$ cat config.mk
export PLATFORM = ihp-sg13g2
export DESIGN_NAME = shift_register_fifo_v2_flat
export DESIGN_NICKNAME = d
export VERILOG_FILES = /design/src/rtl/shift_register_fifo_v2_if.sv /design/src/rtl/shift_register_fifo_v2.sv /design/src/flat_wrapper.sv
export SDC_FILE = /design/constraint.sdc
export NUM_CORES = 1
export LEC_CHECK = 0
export BUFFER_PORTS_ARGS = -buffer_cell sg13g2_buf_2
export CAP_MARGIN = 20
export CELL_PAD_IN_SITES_DETAIL_PLACEMENT = 1
export CELL_PAD_IN_SITES_GLOBAL_PLACEMENT = 2
export CORE_ASPECT_RATIO = 2
export CORE_MARGIN = 30
export CORE_UTILIZATION = 43
export DETAILED_ROUTE_END_ITERATION = 8
export PLACE_DENSITY_LB_ADDON = 0.12
export SYNTH_ARGS = -nofsm -noshare
export SYNTH_HDL_FRONTEND = slang
export SYNTH_SLANG_ARGS = --single-unit
$ cat constraint.sdc
create_clock -name clk -period 2.1 [get_ports clk]
set_input_delay 0.315 -clock clk [delete_from_list [all_inputs] [get_ports clk]]
set_output_delay 0.315 -clock clk [all_outputs]
set_load 0.01 [all_outputs]
$ cat src/rtl/shift_register_fifo_v2_if.sv
// rtl/shift_register_fifo_v2_if.sv - control, data and status bundle for the shift-register FIFO
// master drives requests and write data; slave (the FIFO) returns data and occupancy flags.
interface shift_register_fifo_v2_if #(
    parameter int WIDTH = 8,
    parameter int DEPTH = 8
);
    localparam int CW = $clog2(DEPTH + 1);

    logic             clr;
    logic             push;
    logic             pop;
    logic [WIDTH-1:0] data_in;
    logic [WIDTH-1:0] data_out;
    logic [CW-1:0]    count;
    logic             empty;
    logic             full;
    logic             almost_full;
    logic             almost_empty;
    logic             overflow;
    logic             underflow;

    modport master (
        output clr, push, pop, data_in,
        input  data_out, count, empty, full, almost_full, almost_empty, overflow, underflow
    );

    modport slave (
        input  clr, push, pop, data_in,
        output data_out, count, empty, full, almost_full, almost_empty, overflow, underflow
    );
endinterface

$ cat src/rtl/shift_register_fifo_v2.sv
// rtl/shift_register_fifo_v2.sv - shift-register FIFO, newest word enters entry 0
// oldest word sits at entry[count-1]; sticky overflow/underflow cleared by rst or clr.
module shift_register_fifo_v2 #(
    parameter int WIDTH     = 8,
    parameter int DEPTH     = 8,
    parameter int AF_LEVEL  = DEPTH - 1,
    parameter int AE_LEVEL  = 1,
    parameter int OVERWRITE = 0
) (
    input  logic                    clk,
    input  logic                    rst,
    shift_register_fifo_v2_if.slave bus
);
    localparam int CW = $clog2(DEPTH + 1);

    logic [WIDTH-1:0] entries_q [DEPTH];
    logic [WIDTH-1:0] entries_d [DEPTH];
    logic [CW-1:0]    count_q;
    logic [CW-1:0]    count_d;
    logic             overflow_q;
    logic             overflow_d;
    logic             underflow_q;
    logic             underflow_d;
    logic             shift_en;
    logic             is_empty;
    logic             is_full;
    logic [WIDTH-1:0] head;

    assign is_empty = (count_q == '0);
    assign is_full  = (count_q == CW'(DEPTH));

    always_comb begin
        count_d     = count_q;
        overflow_d  = overflow_q;
        underflow_d = underflow_q;
        shift_en    = 1'b0;
        if (bus.clr) begin
            count_d     = '0;
            overflow_d  = 1'b0;
            underflow_d = 1'b0;
        end else if (bus.push && bus.pop) begin
            // At count 0 the pop has nothing to consume, so only the push lands.
            shift_en = 1'b1;
            if (is_empty) begin
                count_d     = CW'(1);
                underflow_d = 1'b1;
            end
        end else if (bus.push) begin
            if (!is_full) begin
                shift_en = 1'b1;
                count_d  = count_q + CW'(1);
            end else begin
                overflow_d = 1'b1;
                shift_en   = (OVERWRITE != 0);
            end
        end else if (bus.pop) begin
            if (is_empty) begin
                underflow_d = 1'b1;
            end else begin
                count_d = count_q - CW'(1);
            end
        end
    end

    always_comb begin
        entries_d = entries_q;
        if (bus.clr) begin
            for (int i = 0; i < DEPTH; i++) begin
                entries_d[i] = '0;
            end
        end else if (shift_en) begin
            entries_d[0] = bus.data_in;
            for (int i = 1; i < DEPTH; i++) begin
                entries_d[i] = entries_q[i-1];
            end
        end
    end

    always_ff @(posedge clk or posedge rst) begin
        if (rst) begin
            for (int i = 0; i < DEPTH; i++) begin
                entries_q[i] <= '0;
            end
            count_q     <= '0;
            overflow_q  <= 1'b0;
            underflow_q <= 1'b0;
        end else begin
            entries_q   <= entries_d;
            count_q     <= count_d;
            overflow_q  <= overflow_d;
            underflow_q <= underflow_d;
        end
    end

    always_comb begin
        head = '0;
        for (int i = 0; i < DEPTH; i++) begin
            if (count_q == CW'(i + 1)) begin
                head = entries_q[i];
            end
        end
    end

    assign bus.data_out     = head;
    assign bus.count        = count_q;
    assign bus.empty        = is_empty;
    assign bus.full         = is_full;
    assign bus.almost_full  = (count_q >= CW'(AF_LEVEL));
    assign bus.almost_empty = (count_q <= CW'(AE_LEVEL));
    assign bus.overflow     = overflow_q;
    assign bus.underflow    = underflow_q;
endmodule

$ cat src/flat_wrapper.sv
// flat-port wrapper written by rule: the top's interface ports become plain ports
module shift_register_fifo_v2_flat 
#(
    parameter int WIDTH     = 8,
    parameter int DEPTH     = 8,
    parameter int AF_LEVEL  = DEPTH - 1,
    parameter int AE_LEVEL  = 1,
    parameter int OVERWRITE = 0
)
  (clk, rst, bus_clr, bus_push, bus_pop, bus_data_in, bus_data_out, bus_count, bus_empty, bus_full, bus_almost_full, bus_almost_empty, bus_overflow, bus_underflow);
  shift_register_fifo_v2_if #(.WIDTH(WIDTH), .DEPTH(DEPTH)) bus_i ();
  input  logic clk;
  input  logic rst;
  input wire logic [$bits(bus_i.clr)-1:0] bus_clr;
  input wire logic [$bits(bus_i.push)-1:0] bus_push;
  input wire logic [$bits(bus_i.pop)-1:0] bus_pop;
  input wire logic [$bits(bus_i.data_in)-1:0] bus_data_in;
  output wire logic [$bits(bus_i.data_out)-1:0] bus_data_out;
  output wire logic [$bits(bus_i.count)-1:0] bus_count;
  output wire logic [$bits(bus_i.empty)-1:0] bus_empty;
  output wire logic [$bits(bus_i.full)-1:0] bus_full;
  output wire logic [$bits(bus_i.almost_full)-1:0] bus_almost_full;
  output wire logic [$bits(bus_i.almost_empty)-1:0] bus_almost_empty;
  output wire logic [$bits(bus_i.overflow)-1:0] bus_overflow;
  output wire logic [$bits(bus_i.underflow)-1:0] bus_underflow;
  assign bus_i.clr = bus_clr;
  assign bus_i.push = bus_push;
  assign bus_i.pop = bus_pop;
  assign bus_i.data_in = bus_data_in;
  assign bus_data_out = bus_i.data_out;
  assign bus_count = bus_i.count;
  assign bus_empty = bus_i.empty;
  assign bus_full = bus_i.full;
  assign bus_almost_full = bus_i.almost_full;
  assign bus_almost_empty = bus_i.almost_empty;
  assign bus_overflow = bus_i.overflow;
  assign bus_underflow = bus_i.underflow;
  shift_register_fifo_v2 #(.WIDTH(WIDTH), .DEPTH(DEPTH), .AF_LEVEL(AF_LEVEL), .AE_LEVEL(AE_LEVEL), .OVERWRITE(OVERWRITE)) u_core (.clk(clk), .rst(rst), .bus(bus_i));
endmodule
==> results.py, run 1 <==
metrics = {
    "die": {
        "io_pins": 31,
        "tap_cells": 0,
        "dieArea_sq_um": 36400,
        "start_util": 0.441,
        "core_sq_um": 16000,
        "rows": 47,
        "die_w_um": 151,
        "die_y_um": 241,
    },
    "synthesis": {
        "syn-cell-area_sq_um": 7070,
        "yosysWarnings": 1,
        "synth_top_area_frac": 0.485,
        "yosys-top-cells-area": "dfrbpq_1, mux2_1, nor2b_1, buf_16, a22oi_1",
        "synth_top_cell_by_area": "dfrbpq_1",
        "synth-xor-area-share": 0.00205,
        "syn_avg_cell_area_sq_um": 19.9,
        "syn_nets": 369,
        "synth_compound_area_frac": 0.0664,
        "synthSimpleGateAreaFrac": 0.172,
        "syn_inst": 356,
        "ys_seq_area_frac": 0.485,
        "synth_comb_area_leader": "multiplexers",
        "synthMuxAreaShare": 0.204,
        "synth.distinct_cells": 31,
        "ys_ff_latch": 70,
    },
    "placed_design": {
        "dp_cells": 411,
        "gp_congestion": 0.492,
        "port_buffers": 30,
        "placed_cell_area_sq_um": 7270,
        "hpwl_um": 10500,
    },
    "layout": {
        "num-fill-cells": 1036,
        "area_growth_pct": 14.3,
        "n_antenna_cell": 0,
        "drive_gt1_frac": 0.130,
        "final_area_sq_um": 8080,
        "layout_common_cells": "nor2b_1, mux2_1, dfrbpq_1",
        "final_common_cell": "nor2b_1",
        "instances_no_fill": 438,
        "nets": 443,
    },
    "global_routing": {
        "track_usage": 0.0540,
        "grt_pass1_wl_um": 21200,
        "grt_remaining_overflow": 0,
        "antenna_found_initial": 0,
        "grt_pass1_vias": 2973,
        "grt_max_degree": 17,
    },
    "clocking": {
        "clk_pin_slew_worst_paths_ps": 30,
        "numClockSinks": 70,
        "clock_latency_ps": 290,
        "postCtsSetupRepairBufs": 0,
        "cts_root_buffer": "buf_8",
        "numCtsBuffers": 17,
        "cts_tree": "done",
        "cts.path.max_buffers": 2,
        "cts_hold_buf": 0,
        "cts.repair.resized": 0,
        "h-tree-depth": 4,
    },
    "sta": {
        "fin_skew_ps": 4.19,
        "fin_crit_sh": 0.904,
        "setup_viol_count_final": 0,
        "worst_slew_pin_slew_ps": 367,
        "slew_headroom": 0.854,
        "fmax_mhz": 527,
        "report.final.slew_viol_count": 0,
        "finalHoldViolations": 0,
        "drv_fanout": 1,
        "rsz0062_at_grt": "no",
        "setup-tns-final_ps": 0,
        "period_minus_slack_ps": 1900,
    },
    "routing": {
        "wl_um": 13800,
        "drc_errors": 0,
        "wl_per_cell_um": 31.5,
        "post_drt_via_cell_ratio": 6.33,
        "detail-route-antenna-nets": 0,
        "wl_metal4_um": 37,
        "drt_iter0_drc": 104,
        "dr.pass1.iters": 4,
        "vias": 2772,
        "drt-metal2-wl_um": 7980,
        "wl_metal3_um": 5780,
    },
    "outcome": {
        "violations": "max-fanout violations",
        "outcome": "finished with violations",
    },
    "critical_path": {
        "cp_max_fo": 8,
        "required_ps": 1780,
        "cp-end-kind": "primary output",
        "worst_setup_path_start_kind": "register",
        "cp.arrival_ps": 1580,
        "reg2reg_slack_ps": 640,
        "critical_path_class": "register to primary output",
    },
    "power": {
        "vdd_drop_max_mv": 6.24,
        "power.density_nw_per_um2": 473,
        "leakage_uw": 0.512,
        "fin_total_pwr_uw": 3820,
    },
    "worst_hold_path": {
        "hp-class": "input pin to register",
    },
    "flow_run": {
        "cap_viol_max_count": 0,
    },
}
[registers in the layout, summed over array words and instances (netlist names)]
name / cells
u_core.bus.count: 4
u_core.bus.overflow: 1
u_core.bus.underflow: 1
u_core.entries_q: 64
[power breakdown]
group / switching (uW) / internal (uW)
registers: 28.1 / 1860
logic: 150 / 153
clock network: 471 / 1150
total: 649 / 3170
[routing by layer]
metal   share of wire  global-route usage
Metal2           0.58               0.141
Metal3           0.42              0.0813
Metal4         0.0027                   0
Metal5              0                   0
[cell type report]
class	count	area, sq um	share of cell area
clock buffers	17	749	0.0928
multi-input cells	253	3140	0.389
flip-flops and latches	70	3430	0.425
inverters	6	32.7	0.00404
clock inverters	10	54.4	0.00674
repair buffers	82	673	0.0833
[logic make-up (layout without fill, tap and decap cells)]
| family | Yosys count | in the layout |
|---|---|---|
| flip-flops | 70 | 70 |
| buffers and inverters | 33 | 115 |
| multiplexers | 76 | 76 |
| XOR/XNOR | 1 | 1 |
| AND/OR/NAND/NOR | 131 | 131 |
| AO/OA/AOI/OAI | 45 | 45 |
[metrics by stage]
| stage | util | setup WS, ps | hold slack (ps) |
|---|---|---|---|
| after global placement | 0.454 | 516 | 285 |
| after global routing | 0.504 | 70.2 | 261 |
| after CTS | 0.504 | 160 | 238 |
| after floorplan | - | 356 | 287 |
| final | 0.504 | 202 | 264 |
| after detailed placement | 0.454 | 498 | 284 |
[cells in the mapped netlist]
| cell type | instances |
|---|---|
| buf_8 | 2 |
| buf_16 | 6 |
| nand2_1 | 4 |
| nand3_1 | 9 |
| a21o_1 | 5 |
| and2_1 | 5 |
| nand2b_1 | 9 |
| nor2b_1 | 75 |
| nor2_1 | 7 |
| or4_1 | 2 |
| and2_2 | 1 |
| or3_1 | 3 |
| a21oi_1 | 9 |
| buf_2 | 1 |
| nor2_2 | 1 |
| xnor2_1 | 1 |
| nor3_1 | 5 |
| buf_1 | 17 |
| nor2b_2 | 1 |
| nand3b_1 | 2 |
| buf_4 | 1 |
| nand4_1 | 2 |
| mux2_1 | 73 |
| a221oi_1 | 3 |
| a22oi_1 | 15 |
| inv_1 | 6 |
| and3_1 | 2 |
| mux4_1 | 3 |
| o21ai_1 | 13 |
| or2_1 | 3 |
| dfrbpq_1 | 70 |
[critical path, cell delays in order (launching register included)]
cell and delay (ps):
dfrbpq_1 270, buf_1 230, buf_1 120, buf_1 160, nand2b_1 110, o21ai_1 60, a21o_1 120, a21o_1 130
buf_2 90
[path summary, 6_finish.rpt]
kind,to,cells after the start,start
max,bus_data_out[1],8,u_core.bus.count[0]
min in group asynchronous,u_core.entries_q[23],2,rst
max reg2reg,u_core.entries_q[17],6,u_core.bus.count[2]
min,u_core.bus.underflow,3,bus_pop
min reg2reg,u_core.bus.overflow,2,u_core.bus.overflow
max in group asynchronous,u_core.entries_q[21],4,rst
No activity file was read; power rests on OpenSTA's default activity.
==> inputs of run 2 (changes only) <==
Settings changed: CTS_BUF_LIST set to sg13g2_buf_16, PLACE_DENSITY_LB_ADDON 0.12 to 0.1.
==> run 2 against run 1 <==
  * Design area up 0.49%
  * Clock skew up 0.55 ps
  * The run still ends with max-fanout violations unresolved
  * Highest routed layer unchanged
  * Hold slack better by 17 ps
  * Critical endpoint is now bus_data_out[3]
==> results.py, run 2 (synthesized netlist as in run 1, its figures left out) <==
metrics = {
    "outcome": {
        "outcome": "finished with violations",
        "violations": "max-fanout violations",
    },
    "clocking": {
        "h-tree-depth": 4,
        "cts.repair.resized": 0,
        "postCtsSetupRepairBufs": 0,
        "numClockSinks": 70,
        "cts_hold_buf": 0,
        "cts_root_buffer": "buf_16",
        "cts_tree": "done",
        "clk_pin_slew_worst_paths_ps": 20,
        "numCtsBuffers": 17,
        "clock_latency_ps": 210,
        "cts.path.max_buffers": 2,
    },
    "sta": {
        "setup_viol_count_final": 0,
        "drv_fanout": 1,
        "setup-tns-final_ps": 0,
        "period_minus_slack_ps": 1900,
        "fin_skew_ps": 4.74,
        "fin_crit_sh": 0.907,
        "report.final.slew_viol_count": 0,
        "finalHoldViolations": 0,
        "fmax_mhz": 525,
        "worst_slew_pin_slew_ps": 486,
        "slew_headroom": 0.806,
        "rsz0062_at_grt": "no",
    },
    "power": {
        "combPwrFrac": 0.080,
        "vdd_drop_max_mv": 6.07,
        "seqPwrFrac": 0.491,
        "power_switching_uw": 660,
        "clkPwrFrac": 0.429,
        "power.density_nw_per_um2": 475,
        "leakage_uw": 0.508,
        "internal_power_uw": 3200,
        "swShare": 0.171,
    },
    "global_routing": {
        "grt_max_degree": 17,
        "grt_remaining_overflow": 0,
        "track_usage": 0.0574,
        "grt_pass1_vias": 3066,
        "grt_pass1_wl_um": 22400,
        "antenna_found_initial": 0,
    },
    "routing": {
        "post_drt_via_cell_ratio": 6.35,
        "wl_per_cell_um": 32.7,
        "dr.pass1.iters": 4,
        "vias": 2802,
        "drt_iter0_drc": 177,
        "wl_um": 14400,
        "detail-route-antenna-nets": 0,
        "drc_errors": 0,
    },
    "die": {
        "tap_cells": 0,
        "die_w_um": 151,
        "rows": 47,
        "io_pins": 31,
        "dieArea_sq_um": 36400,
        "die_y_um": 241,
        "start_util": 0.441,
        "core_sq_um": 16000,
    },
    "layout": {
        "area_growth_pct": 14.9,
        "nets": 446,
        "instances_no_fill": 441,
        "largest_reg_flops": 64,
        "final_common_cell": "nor2b_1",
        "drive_gt1_frac": 0.132,
        "n_antenna_cell": 0,
        "layout_common_cells": "nor2b_1, mux2_1, dfrbpq_1",
        "layout.area.seq_sq_um": 3430,
        "num-fill-cells": 1054,
        "regMostFlops": "u_core.entries_q",
        "multi_input_area_sq_um": 3140,
    },
    "critical_path": {
        "cp-end-kind": "primary output",
        "critical_path_class": "register to primary output",
        "cp.arrival_ps": 1590,
        "worst_setup_path_start_kind": "register",
        "cp_max_fo": 7,
        "required_ps": 1780,
    },
    "worst_hold_path": {
        "hp-class": "register to register",
    },
    "placed_design": {
        "port_buffers": 30,
        "hpwl_um": 11300,
        "gp_congestion": 0.496,
        "dp_cells": 414,
    },
    "flow_run": {
        "cap_viol_max_count": 0,
    },
}
run 2: cell count changes in the layout (fill, tap and decap cells not counted):
cell / change
buf_1: +2
buf_16: +1
buf_2: +2
buf_4: -1
buf_8: -1
run 2: worst paths after layout:
path,to,slack [ps],startpoint,depth (start not counted)
min,u_core.bus.underflow,280,u_core.bus.underflow,2
max in group asynchronous,u_core.bus.count[1],1120,rst,4
max reg2reg,u_core.entries_q[31],490,u_core.bus.count[1],6
min in group asynchronous,u_core.entries_q[18],430,rst,2
min reg2reg,u_core.bus.underflow,280,u_core.bus.underflow,2
max,bus_data_out[3],200,u_core.bus.count[0],7
run 2: power groups by stage:
stage	sequential, uW	combinational [uW]	clock, uW
floorplan	1900	239	0
CTS	1890	315	1670
global placement	1910	308	0
finish	1890	310	1650
detailed placement	1910	313	0
global route	1900	339	1730
run 2: area by class of cell:
cell class,count,share of cell area
multi-input cells,253,0.387
flip-flops and latches,70,0.422
clock inverters,10,0.00671
clock buffers,17,0.0950
inverters,6,0.00402
repair buffers,85,0.0852
run 2: layer usage:
| layer | global-route usage | wire length (um) | vias up |
|---|---|---|---|
| Metal5 | 0 | 0 | - |
| Metal4 | 0.00100 | 111 | 0 |
| Metal3 | 0.0791 | 5610 | 24 |
| Metal2 | 0.158 | 8700 | 1317 |
| Metal1 | - | - | 1461 |
run 2: critical path, stage by stage, from the launching register on:
cell and delay (ps):
dfrbpq_1 260, buf_1 170, buf_1 220, nor2b_1 220
a221oi_1 160, o21ai_1 150, and2_1 110, buf_2 80
run 2: per-stage QoR:
| stage | power [uW] | setup slack, ps | util | cell area [sq um] | hold slack (ps) |
|---|---|---|---|---|---|
| after global placement | 2210 | 442 | 0.455 | 7290 | 273 |
| final | 3860 | 195 | 0.506 | 8120 | 281 |
| after floorplan | 2140 | 356 | - | 7070 | 287 |
| after global routing | 3970 | 29.8 | 0.506 | 8120 | 296 |
| after detailed placement | 2220 | 440 | 0.455 | 7290 | 276 |
| after CTS | 3880 | 194 | 0.506 | 8120 | 282 |
==> inputs of run 3 (changes only) <==
Settings changed: SETUP_SLACK_MARGIN set to 0.4.
==> run 3 against run 2 <==
  * The flow still finishes with violations (max-fanout violations)
  * Total power grew 0.62%
  * Core utilization is 0.84 points higher
  * Final cell count grew 0.68%
  * Via count increased by 0.32%
  * Sequential share of layout area decreased by 0.62 points
  * Clock power hardly changed
  * Routed wire length fell by 0.77%
  * Combinational power grew 5%
  * Clock-buffer cell count is the same
==> results.py, run 3 (synthesized netlist as in run 1, its figures left out) <==
metrics = {
    "power": {
        "vdd_drop_max_mv": 3.53,
        "leakage_uw": 0.503,
        "power.density_nw_per_um2": 470,
    },
    "layout": {
        "n_antenna_cell": 0,
        "num-fill-cells": 1043,
        "final_common_cell": "mux2_1",
        "regMostFlops": "u_core.entries_q",
        "drive_gt1_frac": 0.176,
        "layout.area.seq_sq_um": 3430,
        "largest_reg_flops": 64,
        "nets": 449,
        "layout_common_cells": "mux2_1, nor2b_1, dfrbpq_1",
        "multi_input_area_sq_um": 3160,
        "area_growth_pct": 16.8,
    },
    "critical_path": {
        "r2r_start": "u_core.bus.count[0]",
        "cp_slowest_stage_delay_ps": 250,
        "crit_start": "u_core.bus.count[0]",
        "path_cells": "buf_8, buf_2, nor2b_2, a22oi_1, o21ai_1, a21o_1, buf_2",
        "slowest_stage": "dfrbpq_2",
        "rr_endpoint": "u_core.entries_q[43]",
        "cp.arrival_ps": 1250,
        "cp.depth": 7,
        "cp_num_buf_inv": 3,
        "cp_max_fo": 7,
        "crit_top_cell": "buf_2",
        "worst_setup_path_start_kind": "register",
        "reg2regPathDepth": 6,
        "cpLargestDelayFamily": "buffers and inverters",
        "required_ps": 1780,
        "cp-end-kind": "primary output",
        "critical_path_class": "register to primary output",
        "reg2reg_slack_ps": 560,
    },
    "sta": {
        "fmax_mhz": 641,
        "worst_slew_pin_slew_ps": 458,
        "fin_ws_ps": 540,
        "fin_skew_ps": 5.25,
        "drv_fanout": 1,
        "rsz0062_at_grt": "no",
        "fin_crit_sh": 0.743,
        "period_minus_slack_ps": 1560,
        "report.final.slew_viol_count": 0,
        "setup-tns-final_ps": 0,
        "slew_headroom": 0.817,
        "setup_viol_count_final": 0,
        "finalHoldViolations": 0,
    },
    "global_routing": {
        "use_metal3": 0.0805,
        "grt_pass1_wl_um": 22500,
        "grt_pass1_vias": 3179,
        "antenna_found_initial": 0,
        "top_usage_layer": "Metal2",
        "grt_max_degree": 17,
        "use_metal2": 0.157,
        "use_metal4": 0,
        "track_usage": 0.0575,
        "grt_remaining_overflow": 0,
    },
    "routing": {
        "vias": 2811,
        "dr.pass1.iters": 4,
        "drc_errors": 0,
        "post_drt_via_cell_ratio": 6.33,
        "wl_um": 14300,
        "drt_iter0_drc": 116,
        "detail-route-antenna-nets": 0,
        "wl_per_cell_um": 32.2,
    },
    "clocking": {
        "numClockSinks": 70,
        "cts.path.max_buffers": 2,
        "cts_tree": "done",
        "clk_pin_slew_worst_paths_ps": 20,
        "cts_hold_buf": 0,
        "h-tree-depth": 4,
        "cts_root_buffer": "buf_16",
        "numCtsBuffers": 17,
        "clock_latency_ps": 220,
    },
    "die": {
        "rows": 47,
        "io_pins": 31,
        "die_w_um": 151,
        "core_sq_um": 16000,
        "die_y_um": 241,
        "tap_cells": 0,
        "start_util": 0.441,
        "dieArea_sq_um": 36400,
    },
    "placed_design": {
        "hpwl_um": 10900,
        "dp_slack_ps": 488,
        "port_buffers": 30,
        "gp_congestion": 0.501,
    },
    "worst_hold_path": {
        "hp-class": "register to register",
        "worstHoldEndpoint": "u_core.bus.underflow",
        "hold_start": "u_core.bus.underflow",
        "min_path_cells": 2,
    },
    "outcome": {
        "violations": "max-fanout violations",
        "outcome": "finished with violations",
    },
    "flow_run": {
        "cap_viol_max_count": 0,
    },
}
## run 3: cell count changes in the layout (fill, tap and decap cells not counted), sizes merged
cell / delta
buf: +3
## run 3: worst max path at each step
| stage | to | slack, ps |
|---|---|---|
| floorplan | bus_data_out[7] | 860 |
| global placement | u_core.entries_q[8] | 520 |
| detailed placement | u_core.entries_q[43] | 490 |
| CTS | bus_data_out[6] | 410 |
| global route | bus_data_out[2] | 400 |
| finish | bus_data_out[2] | 540 |
## run 3: cell type report
| cell class | instances | share of cell area |
|---|---|---|
| Sequential cell | 70 | 0.416 |
| Clock buffer | 17 | 0.0934 |
| Clock inverter | 10 | 0.00660 |
| Multi-Input combinational cell | 253 | 0.383 |
| Timing Repair Buffer | 88 | 0.0965 |
| Inverter | 6 | 0.00418 |
## run 3: repair_timing
| action | in CTS | in global routing |
|---|---|---|
| gates resized for setup | 5 | 13 |
| setup endpoints to repair | 8 | 12 |
| setup buffers | 0 | 2 |
## run 3: stage by stage
| step | std cells | area (sq um) | total power, uW | util | hold slack, ps |
|---|---|---|---|---|---|
| after floorplan | 356 | 7070 | 2130 | - | 287 |
| after global placement | 415 | 7360 | 2220 | 0.459 | 271 |
| after detailed placement | 415 | 7360 | 2220 | 0.459 | 279 |
| after CTS | 442 | 8190 | 3900 | 0.511 | 286 |
| after global routing | 444 | 8250 | 4000 | 0.515 | 295 |
| final | 444 | 8250 | 3880 | 0.515 | 285 |
## run 3: layer usage
| metal | routed length, um | up-vias |
|---|---|---|
| Metal3 | 5620 | 18 |
| Metal5 | 0 | - |
| Metal4 | 141 | 0 |
| Metal2 | 8540 | 1324 |
| Metal1 | - | 1469 |
## run 3: where the power goes
| part | switching (uW) | internal [uW] |
|---|---|---|
| clock network | 479 | 1180 |
| logic | 156 | 168 |
| registers | 31.4 | 1870 |
## run 3: worst min-delay path, cell delays in order (launching register included)
cell and delay (ps):
dfrbpq_1 170, a21oi_1 50, nor2_1 30
